[config.mk]
export PLATFORM = asap7
export DESIGN_NAME = seq_chunk_mult_ctrl
export DESIGN_NICKNAME = d
export VERILOG_FILES = /design/src/rtl/seq_chunk_mult_ctrl.sv
export SDC_FILE = /design/constraint.sdc
export NUM_CORES = 1
export LEC_CHECK = 0
export ABC_AREA = 1
export BUFFER_PORTS_ARGS = -buffer_cell BUFx2_ASAP7_75t_R
export CAP_MARGIN = 15
export CORE_UTILIZATION = 55
export CORNER = TC
export CTS_CLUSTER_SIZE = 14
export DETAILED_ROUTE_END_ITERATION = 12
export GPL_ROUTABILITY_DRIVEN = 0
export PLACE_DENSITY_LB_ADDON = 0.2
export SYNTH_ARGS = -nofsm -noshare
export SYNTH_HDL_FRONTEND = slang
export SYNTH_SLANG_ARGS = --single-unit
[constraint.sdc]
# times in ps, capacitances in fF
create_clock -name clk -period 570 [get_ports clk]
set_input_delay 85.5 -clock clk [delete_from_list [all_inputs] [get_ports clk]]
set_output_delay 85.5 -clock clk [all_outputs]
set_load 0.5 [all_outputs]
[src/rtl/seq_chunk_mult_ctrl.sv]
// Multi-cycle unsigned WxW multiplier that walks one shared 3x3 cell over all digit pairs.
// Optional build macro MULT_ZERO_BYPASS_EN: a zero operand skips straight to DONE with y=0.

module three_bit_mult (
  input  logic [2:0] a_i,
  input  logic [2:0] b_i,
  output logic [5:0] y_o
);
  assign y_o = a_i * b_i;
endmodule

module seq_chunk_mult_ctrl #(
  parameter int W = 6
) (
  input  logic             clk,
  input  logic             rst,
  input  logic             start,
  input  logic [W-1:0]     a,
  input  logic [W-1:0]     b,
  output logic             busy,
  output logic             done,
  output logic [2*W-1:0]   y
);
  localparam int D  = W / 3;
  localparam int CW = (D > 1) ? $clog2(D) : 1;
  localparam int SW = $clog2(2 * W) + 1;

  localparam logic [1:0] S_IDLE = 2'd0;
  localparam logic [1:0] S_BUSY = 2'd1;
  localparam logic [1:0] S_DONE = 2'd2;

  localparam logic [CW-1:0] LAST_DIGIT = CW'(D - 1);

  generate
    if ((W % 3) != 0 || W < 3) begin : g_bad_width
      $error("seq_chunk_mult_ctrl: W must be a multiple of 3 and >= 3");
    end
  endgenerate

  logic [1:0]       state_q, state_d;
  logic [W-1:0]     a_q, a_d, b_q, b_d;
  logic [2*W-1:0]   acc_q, acc_d, y_q, y_d;
  logic [CW-1:0]    i_q, i_d, j_q, j_d;
  logic             busy_q, done_q;

  logic [SW-1:0]    a_sh, b_sh, pp_sh_amt;
  logic [2:0]       a_dig, b_dig;
  logic [5:0]       pp;
  logic [2*W-1:0]   pp_sh;

  // i walks the multiplicand digits (inner), j the multiplier digits (outer).
  assign a_sh      = SW'(3) * SW'(i_q);
  assign b_sh      = SW'(3) * SW'(j_q);
  assign pp_sh_amt = SW'(3) * (SW'(i_q) + SW'(j_q));
  assign a_dig     = 3'(a_q >> a_sh);
  assign b_dig     = 3'(b_q >> b_sh);
  assign pp_sh     = (2*W)'(pp) << pp_sh_amt;

  three_bit_mult u_cell (
    .a_i (a_dig),
    .b_i (b_dig),
    .y_o (pp)
  );

  always_comb begin
    // NOTE: every variable gets a default here so no path leaves it unassigned (no latches).
    state_d = state_q;
    a_d     = a_q;
    b_d     = b_q;
    acc_d   = acc_q;
    i_d     = i_q;
    j_d     = j_q;
    y_d     = y_q;
    case (state_q)
      S_IDLE, S_DONE: begin
        state_d = S_IDLE;
        if (start) begin
          a_d     = a;
          b_d     = b;
          acc_d   = '0;
          i_d     = '0;
          j_d     = '0;
          state_d = S_BUSY;
`ifdef MULT_ZERO_BYPASS_EN
          if (a == '0 || b == '0) begin
            y_d     = '0;
            state_d = S_DONE;
          end
`else
`endif
        end
      end
      S_BUSY: begin
        acc_d = acc_q + pp_sh;
        if (i_q == LAST_DIGIT) begin
          i_d = '0;
          if (j_q == LAST_DIGIT) begin
            y_d     = acc_q + pp_sh;
            state_d = S_DONE;
          end else begin
            j_d = j_q + 1'b1;
          end
        end else begin
          i_d = i_q + 1'b1;
        end
      end
      default: state_d = S_IDLE;
    endcase
  end

  // NOTE: sequential state uses non-blocking assignments so all flops update together.
  always_ff @(posedge clk or posedge rst) begin
    if (rst) begin
      state_q <= S_IDLE;
      a_q     <= '0;
      b_q     <= '0;
      acc_q   <= '0;
      i_q     <= '0;
      j_q     <= '0;
      y_q     <= '0;
      busy_q  <= 1'b0;
      done_q  <= 1'b0;
    end else begin
      state_q <= state_d;
      a_q     <= a_d;
      b_q     <= b_d;
      acc_q   <= acc_d;
      i_q     <= i_d;
      j_q     <= j_d;
      y_q     <= y_d;
      busy_q  <= (state_d == S_BUSY);
      done_q  <= (state_d == S_DONE);
    end
  end

  assign busy = busy_q;
  assign done = done_q;
  assign y    = y_q;

endmodule
==> After elaboration in Yosys (flattened, before gate mapping) <==
Index checks and enable logic that the tools add are counted.
{ "totals": {"register_bits": 42, "in_bits": 15, "output_inout_bits": 14, "word_cells": 45} }
{ "op_classes": {"add_sub_neg": 4, "multipliers": 4, "n_eq_ne": 6, "shifts": 3, "n_mux": 12, "reduce_logical": 7} }
{ "op_table": {"columns": ["op", "count"], "rows": [
  ["case mux 12 bit (2 select lines)", 1],
  ["adder 12 bit", 1],
  ["2-to-1 mux 12 bit", 1],
  ["<< shifter 6 x 4 -> 12 bit", 1],
  [">> shifter 6 x 3 -> 3 bit", 2],
  ["multiplier 2 x 1 -> 3 bit, first input constant", 2],
  ["multiplier 3 x 3 -> 6 bit", 1],
  ["AND reduction 3 bit", 2],
  ["2-to-1 mux 1 bit", 5],
  ["equality test 2 x 1 -> 1 bit, second input constant", 2],
  ["equality test 2 bit, second input constant", 2],
  ["multiplier 2 x 2 -> 4 bit, first input constant", 1],
  ["2-to-1 mux 2 bit", 2],
  ["inequality test 2 bit, second input constant", 2],
  ["case mux 1 bit (2 select lines)", 2],
  ["case mux 2 bit (2 select lines)", 1],
  ["AND reduction 2 bit", 2],
  ["adder 1 bit, second input constant", 2],
  ["adder 1 x 1 -> 2 bit", 1],
  ["zero test 2 bit", 1],
  ["nonzero test 2 bit", 1],
  ["OR reduction 2 bit", 1]
]} }

==> Depth between registers and ports, before layout <==
Gate-level depths: netlist (run 1).
{ "logic_depth": {"word_depth": 6, "mapped_depth": 21} }

==> Cells and area by module <==
A second synthesis (run 1) with hierarchy kept.
{ "unflattened": {"cells_unflattened": 354, "area_unflattened_um2": 45.154} }
{ "modules_own_cells": {"columns": ["mod", "instances", "cells_per_inst", "area_per_inst_um2", "seq_area_each_um2"], "rows": [
  ["seq_chunk_mult_ctrl", 1, 319, 41.466, 15.163],
  ["three_bit_mult", 1, 35, 3.689, 0.000]
]} }

==> Worst setup path after synthesis (run 1) <==
Ideal clock, no wire load.
{ "synth_path": {"path_kind": "register -> register", "start": "register j_q", "end": "register y_q[8] (netlist: y[8])", "setup_ps": 19.2, "arrival_ps": 583.6, "required_time_ps": 550.8, "setup_slack_ps": -32.8, "path_stages_with_launch": 21, "n_path_buf": 2, "path_cell_list": "DFFASRHQNx1 -> BUFx12f -> NAND2x2 -> OAI21x1 -> NOR2x2 -> NOR2x1 -> OAI21x1 -> AO21x1 -> FAx1 -> AO32x1 -> BUFx3 -> FAx1 -> INVx1 -> FAx1 -> INVx1 -> FAx1 -> NOR2x1 -> OAI22x1 -> XOR2x2 -> NOR2x1 -> AO21x1"} }
{ "synth_between": {"elab_chain_cells": 5, "word_cells_on_any_way": 8, "cone_classes": "add/sub (2); mul (3); shift (2); reduce/logical (1)"} }
{ "synth_rtl": {"columns": ["item", "line", "text"], "rows": [
  ["start, declared", "43", "logic [CW-1:0] i_q, i_d, j_q, j_d;"],
  ["start signal, assigned", "129", "j_q <= j_d;"],
  ["multiplier 2 x 1 -> 3 bit", "53", "assign b_sh = SW'(3) * SW'(j_q);"],
  [">> shifter 6 x 3 -> 3 bit", "56", "assign b_dig = 3'(b_q >> b_sh);"],
  ["multiplier 3 x 3 -> 6 bit", "9", "assign y_o = a_i * b_i;"],
  ["<< shifter 6 x 4 -> 12 bit", "57", "assign pp_sh = (2*W)'(pp) << pp_sh_amt;"],
  ["adder 12 bit", "98", "y_d = acc_q + pp_sh;"],
  ["end signal, assigned", "130", "y_q <= y_d;"],
  ["end, declared", "42", "logic [2*W-1:0] acc_q, acc_d, y_q, y_d;"]
]} }
Parallel ways exist; a longest one is shown, timed or not.
A chain may end at the register's enable or synchronous reset.

==> Worst setup path after layout (run 1) <==
Ends and elaborated chain as after synthesis.

==> flow_summary.ini, run 1 <==
[floorplan]
row_count = 33
ioPinCount = 29
initial_core_util = 0.563
die_y_um = 11.1
design.core.area_um2 = 80.4
dieWidth_um = 11.1
die_area_um2 = 122

[grt]
grtUsageTotal = 0.0851
grt_pass1_wl_um = 1380
grt_pass1_vias = 3081
overflow = 0
grt_max_degree = 41

[flow_run]
drv_cap = 0

[finish]
final_cell_mix = INVx1 (58), DFFASRHQNx1 (40), TIEHIx1 (40)
num_antenna_cells = 0
nNetsFinal = 464
drive_gt1_frac = 0.261
final_area_um2 = 53.0
layout.cells.most_common = INVx1
fin_util = 0.660
area_delta_synth_final_pct = 17.3

[sta]
relSlewSlack = 0.625
setup_ws_ps = -0.250
fin_skew_ps = 6.82
worstMarginPinSlew_ps = 120
hold_viol_final = 0
slew_violations = 0
rsz0062_at_grt = yes
fmax_mhz = 1750
setup_viol = 1
post-route-period-util = 1.00
timing.final.crit_period_ps = 570

[pwr]
p_leak_nw = 37.1
seqPwrFrac = 0.208
p_per_area_mw_per_mm2 = 14800
p_clk_frac = 0.060
internal-power_mw = 0.383
vdd_ir_drop_max_uv = 4070
swShare = 0.512
power_mw = 0.784
combPwrFrac = 0.732
power.switching_mw = 0.401

[cts]
cts_buffers = 5
clk_path_buf_depth = 2
cts_sinks = 40
hold_buffers = 0
cts_tree = built
htree_levels = 2
clock_latency_ps = 55
path_clk_slew_ps = 40
cts-root-buf = BUFx2

[worst_setup_path]
required_ps = 610
crit_fanout = 6
worstPathArrival_ps = 610
startpoint = j_q$_DFFE_PP0P_
rr_startpoint = j_q$_DFFE_PP0P_
critPathCaptureType = register
reg2reg_setup_slack_ps = -0.3
crit_type = register to register
cp-endpoint = y[8]$_DFFE_PP0P_
reg2reg_to = y[8]$_DFFE_PP0P_
crit_path_start_kind = register
ff2ff_path_depth = 19

[logic_synthesis]
ys_types = 34
ys_ff_latch = 40
ys_warn_count = 1
synth_simple_gate_area_share = 0.279
synth_area_um2 = 45.2
async_flop_share = 1.00
yosys.area.top_type_share = 0.335
synthXorXnorAreaFrac = 0.0435
synth_comb_area_leader = simple AND/OR/NAND/NOR gates
yosys.area.top_type = DFFASRHQNx1
synthAdderAreaFrac = 0.0300
synthCells = 355
syn_avg_cell_area_um2 = 0.127
synthTopCellsByArea = DFFASRHQNx1 (34%), NAND2x1 (7.4%), OAI21x1 (7.2%)
yosys_most_used_dff = DFFASRHQNx1
ys_seq_area_frac = 0.335
synth_compound_area_frac = 0.214

[drt]
drc = 0
wl_m3_um = 396
m2_length_um = 316
drt_iter0_drc = 61
dr.pass1.iters = 3
vias = 3113
final_antenna_net_count = 0
m4_length_um = 68
via_per_inst = 6.10
wire_per_inst_um = 1.56
wl_um = 798

[place]
io_buffers = 28
placed_area_um2 = 51.5
dp_slack_ps = 1.54
hpwl_um = 644

[run_status]
violations = negative setup slack
status = finished with violations

[min_path]
worstHoldPathType = input pin to register
-- worst max-delay path, cell delays in order (launching register included) --
cell	delay, ps
DFFASRHQNx1	77
BUFx6f	30
NAND2x2	12
OAI21x1	22
NOR2x2	25
NOR2x1	21
OAI21x1	20
AO21x1	29
FAx1	52
AO32x1	47
FAx1	24
INVx1	19
FAx1	23
INVx1	19
FAx1	34
NOR2x1	22
OAI22x1	15
XOR2x2	33
NOR2x1	11
AO21x1	17
-- power by group through the flow --
stage | Sequential (mW) | Clock [mW] | Combinational [mW]
5_1_grt | 0.165 | 0.0499 | 0.604
2_1_floorplan | 0.157 | 0 | 0.482
4_1_cts | 0.162 | 0.0477 | 0.559
3_5_place_dp | 0.165 | 0 | 0.554
3_3_place_gp | 0.165 | 0 | 0.548
6_report | 0.163 | 0.0470 | 0.574
-- how the worst min path moves through the flow --
stage	slack [ps]	cells past startpoint	from	to
CTS	44	2	a[2]	a_q[2]$_DFFE_PP0P_
finish	45	2	a[2]	a_q[2]$_DFFE_PP0P_
detailed placement	70	2	y[5]$_DFFE_PP0P_	y[5]$_DFFE_PP0P_
global route	40	2	a[2]	a_q[2]$_DFFE_PP0P_
floorplan	69	2	y[1]$_DFFE_PP0P_	y[1]$_DFFE_PP0P_
global placement	70	2	y[5]$_DFFE_PP0P_	y[5]$_DFFE_PP0P_
-- cell families (layout without fill, tap and decap cells) --
kind of cell | Yosys count | after routing
simple gates | 126 | 126
flops | 40 | 40
fa+ha+maj | 7 | 7
xor+xnor | 12 | 12
buf+inv | 80 | 130
other cells | 1 | 40
compound gates | 89 | 89
-- registers in the layout (all words and copies together), names as in the netlist --
| name | cells |
|---|---|
| acc_q | 12 |
| y | 12 |
| a_q | 6 |
| b_q | 6 |
| done | 1 |
| i_q | 1 |
| j_q | 1 |
| state_q | 1 |
-- Yosys cell counts, drive strengths merged (2+ instances only) --
cell type,count
AND2,11
AND3,19
AO21,28
AO32,8
AOI21,19
BUF,11
DFFASRHQN,40
FA,6
INV,69
NAND2,47
NAND3,8
NOR2,38
OAI21,28
OAI22,3
OR3,2
XNOR2,2
XOR2,10
-- metrics by stage --
| stage | hold WS, ps | setup TNS [ps] | instances |
|---|---|---|---|
| after global placement | 69.6 | 0 | 496 |
| after floorplan | 68.7 | -39.5 | 394 |
| after detailed placement | 70.3 | 0 | 496 |
| after CTS | 43.8 | 0 | 505 |
| final | 45.3 | -0.250 | 510 |
| after global routing | 39.9 | -36.1 | 510 |
-- per-layer routing --
| layer | up-vias | part of all wire | GRT usage |
|---|---|---|---|
| M1 | 1244 | - | - |
| M2 | 1687 | 0.40 | 0.207 |
| M3 | 159 | 0.50 | 0.172 |
| M4 | 23 | 0.085 | 0.0197 |
| M5 | 0 | 0.021 | 0.0157 |
| M6 | 0 | 0 | 0 |
| M7 | - | 0 | 0 |
-- repair_timing --
item / CTS / global route
endpoints found under the setup margin: 1 / 11
setup buffers: 1 / 5
pin swaps: 3 / 6
resized for setup: 0 / 6
-- layout make-up --
cell class	instances	area, um^2
tie cells	40	1.75
clock inverters	2	0.160
multi-input cells	234	25.9
repair buffers	53	4.34
inverters	69	3.22
well taps	66	1.92
fillers	455	27.4
clock buffers	6	0.569
flip-flops and latches	40	15.2
No activity file was read; power rests on OpenSTA's default activity.
==> run 2: changes to the inputs <==
--- a/config.mk
+++ b/config.mk
@@ -8,6 +8,7 @@
 export ABC_AREA = 1
 export BUFFER_PORTS_ARGS = -buffer_cell BUFx2_ASAP7_75t_R
 export CAP_MARGIN = 15
+export CORE_MARGIN = 2
 export CORE_UTILIZATION = 55
 export CORNER = TC
 export CTS_CLUSTER_SIZE = 14
==> constraint.sdc (replaced) <==
# times in ps, capacitances in fF
create_clock -name clk -period 570 [get_ports clk]
set_input_delay 85.5 -clock clk [delete_from_list [all_inputs] [get_ports clk]]
set_output_delay 85.5 -clock clk [all_outputs]
set_load 2 [all_outputs]
==> run 2 against run 1 <==
The run now ends clean. Fmax grew 0.75%. Global-route usage decreased by 2.2 points. Die area up 39%. First-iteration DRC count rose by 51%. Critical path type unchanged.
==> flow_summary.ini, run 2 (same netlist as run 1, synthesis figures left out) <==
[pwr]
seqPwrFrac = 0.203
swShare = 0.522
p_clk_frac = 0.054
power.switching_mw = 0.420
power_mw = 0.803
p_leak_nw = 38.0
internal-power_mw = 0.384
combPwrFrac = 0.743
p_per_area_mw_per_mm2 = 15000
vdd_ir_drop_max_uv = 3870

[grt]
grt_pass1_vias = 2978
grt_max_degree = 41
grt_pass1_wl_um = 1420
overflow = 0
grtUsageTotal = 0.0629

[finish]
layout.cells.most_common = INVx1
nNetsFinal = 467
drive_gt1_frac = 0.277
num_antenna_cells = 0
area_delta_synth_final_pct = 18.3
fin_util = 0.690
final_cell_mix = INVx1 (57), DFFASRHQNx1 (40), TIEHIx1 (40)
final_area_um2 = 53.5

[worst_setup_path]
required_ps = 611
cpMostUsedCell = FAx1
crit_fanout = 7
worstPathArrival_ps = 607
crit_type = register to register
crit_path_top_delay_cell = DFFASRHQNx1
critPathTopFamily = compound AO/OA/AOI/OAI gates
crit_chain = BUFx6f > NAND2x2 > OAI21x1 > NOR2x2 > NOR2x2 > OAI21x1 > AO21x1 > FAx1 > AO32x1 > FAx1 > INVx1 > FAx1 > INVx1 > FAx1 > NOR2x1 > OAI22x1 > XOR2x2 > NOR2x1 > AO21x1
critPathMaxStageDelay_ps = 80
rr_startpoint = i_q$_DFFE_PP0P_
reg2reg_to = y[8]$_DFFE_PP0P_
critPathCaptureType = register
path_buf_inv = 3
ff2ff_path_depth = 19
reg2reg_setup_slack_ps = 4
crit_path_start_kind = register

[cts]
cts_tree = built
cts_sinks = 40
cts-root-buf = BUFx2
cts_buffers = 5
htree_levels = 2
path_clk_slew_ps = 40
clk_path_buf_depth = 2
clock_latency_ps = 56

[place]
io_buffers = 28
placed_area_um2 = 51.2
hpwl_um = 680

[floorplan]
design.core.area_um2 = 77.4
die_y_um = 13.1
dieWidth_um = 13.1
ioPinCount = 29
die_area_um2 = 171
initial_core_util = 0.584
row_count = 32

[flow_run]
drv_cap = 0

[drt]
vias = 3271
m2_length_um = 321
m4_length_um = 92
routed.top_layer = M5
via_per_inst = 6.40
wl_m3_um = 411
wire_per_inst_um = 1.67
drc = 0
drt_iter0_drc = 92
final_antenna_net_count = 0
wl_um = 854
dr.pass1.iters = 4

[sta]
relSlewSlack = 0.610
worstMarginPinSlew_ps = 125
timing.final.crit_period_ps = 566
fin_skew_ps = 5.88
setup_viol = 0
post-route-period-util = 0.993
slew_violations = 0
fmax_mhz = 1770
rsz0062_at_grt = yes
hold_viol_final = 0

[min_path]
worstHoldPathType = input pin to register
holdPathEnd = b_q[3]$_DFFE_PP0P_
hold_depth = 2
holdCritStartpoint = b[3]

[run_status]
status = complete, no violations
[run 2: area by class of cell]
class,count,area (um^2)
Sequential cell,40,15.2
Inverter,69,3.24
Tap cell,64,1.87
Clock buffer,6,0.437
Multi-Input combinational cell,234,26.2
Tie cell,40,1.75
Fill cell,414,24.0
Clock inverter,2,0.190
Timing Repair Buffer,56,4.61
[run 2: metrics by stage]
stage               hold slack, ps  setup TNS (ps)  std cells  setup slack, ps
finish                        43.2               0        511             4.02
global route                  38.4           -54.2        511            -24.7
CTS                           42.0          -0.858        505           -0.858
detailed placement            70.0               0        491             1.15
global placement              69.6               0        491             10.7
floorplan                     68.9           -39.5        394            -21.0
[run 2: worst max-delay path by stage]
stage | start | to | cells after the start
2_1_floorplan | i_q$_DFFE_PP0P_ | y[8]$_DFFE_PP0P_ | 21
3_3_place_gp | i_q$_DFFE_PP0P_ | y[8]$_DFFE_PP0P_ | 19
3_5_place_dp | i_q$_DFFE_PP0P_ | y[8]$_DFFE_PP0P_ | 19
4_1_cts | i_q$_DFFE_PP0P_ | y[8]$_DFFE_PP0P_ | 19
5_1_grt | i_q$_DFFE_PP0P_ | y[8]$_DFFE_PP0P_ | 19
6_report | i_q$_DFFE_PP0P_ | y[8]$_DFFE_PP0P_ | 19
[run 2: power groups by stage]
| stage | registers [mW] | logic [mW] | clock network [mW] |
|---|---|---|---|
| 6_report | 0.163 | 0.597 | 0.0432 |
| 5_1_grt | 0.166 | 0.626 | 0.0460 |
| 4_1_cts | 0.163 | 0.573 | 0.0434 |
| 3_5_place_dp | 0.166 | 0.558 | 0 |
| 3_3_place_gp | 0.165 | 0.553 | 0 |
| 2_1_floorplan | 0.157 | 0.490 | 0 |
[run 2: repair_timing]
item,CTS,global route
pin swaps,4,9
endpoints found under the setup margin,1,12
hold buffers,0,0
resized for setup,1,12
setup buffers,6,6
[run 2: per-layer routing]
metal / global-route usage / up-vias
M1: - / 1249
M2: 0.152 / 1793
M3: 0.119 / 206
M4: 0.0192 / 23
M5: 0.0175 / 0
M6: 0 / 0
M7: 0 / -
[run 2: worst reg2reg max path: stages (launching register included)]
cell and delay, ps:
DFFASRHQNx1 80, BUFx6f 34, NAND2x2 14, OAI21x1 19
NOR2x2 26, NOR2x2 20, OAI21x1 20, AO21x1 26
FAx1 50, AO32x1 47, FAx1 24, INVx1 19
FAx1 23, INVx1 18, FAx1 32, NOR2x1 21
OAI22x1 15, XOR2x2 33, NOR2x1 11, AO21x1 17
==> run 3: changes to the inputs <==
==> constraint.sdc (replaced) <==
# times in ps, capacitances in fF
create_clock -name clk -period 580 [get_ports clk]
set_input_delay 87 -clock clk [delete_from_list [all_inputs] [get_ports clk]]
set_output_delay 87 -clock clk [all_outputs]
set_load 2 [all_outputs]
==> run 3 against run 2 <==
Power decreased by 3.1%. Sequential share of layout area grew 0.27 points. Global-route usage is 0.18 points lower. Clock-buffer cell count is the same. Sequential cell count stayed put. Combinational power down 3.5%. Clock power fell by 2%. Worst setup slack better by 5.2 ps. Clock skew shrank 0.11 ps. Cell count fell by 0.98%. Wire length is 1.3% lower. Highest routed layer unchanged.
==> flow_summary.ini, run 3 (same netlist as run 1, synthesis figures left out) <==
[pwr]
power.switching_mw = 0.408
internal-power_mw = 0.370
p_leak_nw = 37.1
combPwrFrac = 0.740
seqPwrFrac = 0.206
p_per_area_mw_per_mm2 = 14700
p_clk_frac = 0.054
swShare = 0.524
vdd_ir_drop_max_uv = 3810

[sta]
holdWs_ps = 44.1
setup_viol = 0
fmax_mhz = 1750
worstMarginPinSlew_ps = 128
post-route-period-util = 0.984
hold_viol_final = 0
relSlewSlack = 0.600
setup_ws_ps = 9.26
rsz0062_at_grt = yes
slew_violations = 0
timing.final.crit_period_ps = 571
fin_skew_ps = 5.78

[cts]
hold_buffers = 0
clock_latency_ps = 56
cts-root-buf = BUFx2
path_clk_slew_ps = 40
cts_tree = built
htree_levels = 2
cts_sinks = 40
clk_path_buf_depth = 2
cts_buffers = 5

[grt]
grtUsageTotal = 0.0611
overflow = 0
grt_pass1_wl_um = 1370
grt_pass1_vias = 2942
grt_max_degree = 41

[place]
placed_area_um2 = 50.9
dp_slack_ps = -2.20
hpwl_um = 665
io_buffers = 28
place_inst = 488

[finish]
layout.cells.most_common = INVx1
drive_gt1_frac = 0.267
area_delta_synth_final_pct = 17.2
num_antenna_cells = 0
nNetsFinal = 462
fin_util = 0.684
instances_no_fill = 506
final_area_um2 = 53.0
final_cell_mix = INVx1 (58), DFFASRHQNx1 (40), TIEHIx1 (40)

[worst_setup_path]
critPathCaptureType = register
crit_type = register to register
crit_path_start_kind = register
crit_fanout = 7
required_ps = 621
worstPathArrival_ps = 612

[run_status]
status = complete, no violations

[floorplan]
die_area_um2 = 171
dieWidth_um = 13.1
row_count = 32
ioPinCount = 29
initial_core_util = 0.584
design.core.area_um2 = 77.4
die_y_um = 13.1

[drt]
drt_iter0_drc = 115
wl_um = 843
vias = 3278
dr.pass1.iters = 4
final_antenna_net_count = 0
drc = 0
wire_per_inst_um = 1.67
via_per_inst = 6.48

[min_path]
worstHoldPathType = input pin to register

[flow_run]
drv_cap = 0
run 3: layout make-up:
cell class                 count  area, um^2
tap                           64        1.87
timing repair buffer          51        4.23
inverter                      69        3.22
sequential                    40        15.2
multi-input combinational    234        26.1
clock buffer                   6       0.437
tie                           40        1.75
clock inverter                 2       0.190
fill                         419        24.5
run 3: final timing paths:
check	startpoint	to	slack, ps	cells past startpoint
setup / recovery	i_q$_DFFE_PP0P_	y[8]$_DFFE_PP0P_	9	19
hold / removal	a[2]	a_q[2]$_DFFE_PP0P_	44	2
setup reg to reg	i_q$_DFFE_PP0P_	y[8]$_DFFE_PP0P_	9	19
hold reg to reg	y[9]$_DFFE_PP0P_	y[9]$_DFFE_PP0P_	67	3
max in group asynchronous	rst	acc_q[10]$_DFFE_PP0P_	480	3
min in group asynchronous	rst	b_q[0]$_DFFE_PP0P_	63	3
run 3: through the flow:
stage          setup TNS [ps]  total power [mW]
6_report                    0             0.778
5_1_grt                 -27.8             0.812
4_1_cts                     0             0.750
3_5_place_dp            -2.20             0.704
3_3_place_gp                0             0.697
2_1_floorplan           -16.0             0.636
run 3: power by group through the flow:
| stage | Clock, mW | Combinational (mW) | Sequential (mW) |
|---|---|---|---|
| after CTS | 0.0426 | 0.548 | 0.160 |
| after detailed placement | 0 | 0.541 | 0.162 |
| after global routing | 0.0452 | 0.604 | 0.163 |
| after floorplan | 0 | 0.481 | 0.155 |
| final | 0.0422 | 0.576 | 0.160 |
| after global placement | 0 | 0.535 | 0.162 |
run 3: worst max-delay path: stages (launching register included):
cell and delay, ps:
DFFASRHQNx1 79, BUFx6f 34, NAND2x2 13, OAI21x1 19, NOR2x2 26, NOR2x2 21, OAI21x1 19, AO21x1 26
FAx1 52, AO32x1 48, FAx1 25, INVx1 19, FAx1 23, INVx1 19, FAx1 34, NOR2x1 21
OAI22x1 15, XOR2x2 33, NOR2x1 11, AO21x1 17
run 3: routing by layer:
layer	wire, um	global-route usage
M2	292	0.144
M3	417	0.119
M4	104	0.0192
M5	29	0.0160
M6	0	0
M7	0	0
run 3: repair_timing:
action / in CTS / in global routing
resized for setup: 0 / 11
setup endpoints to repair: 1 / 9
pin swaps: 3 / 5
setup buffers: 1 / 9
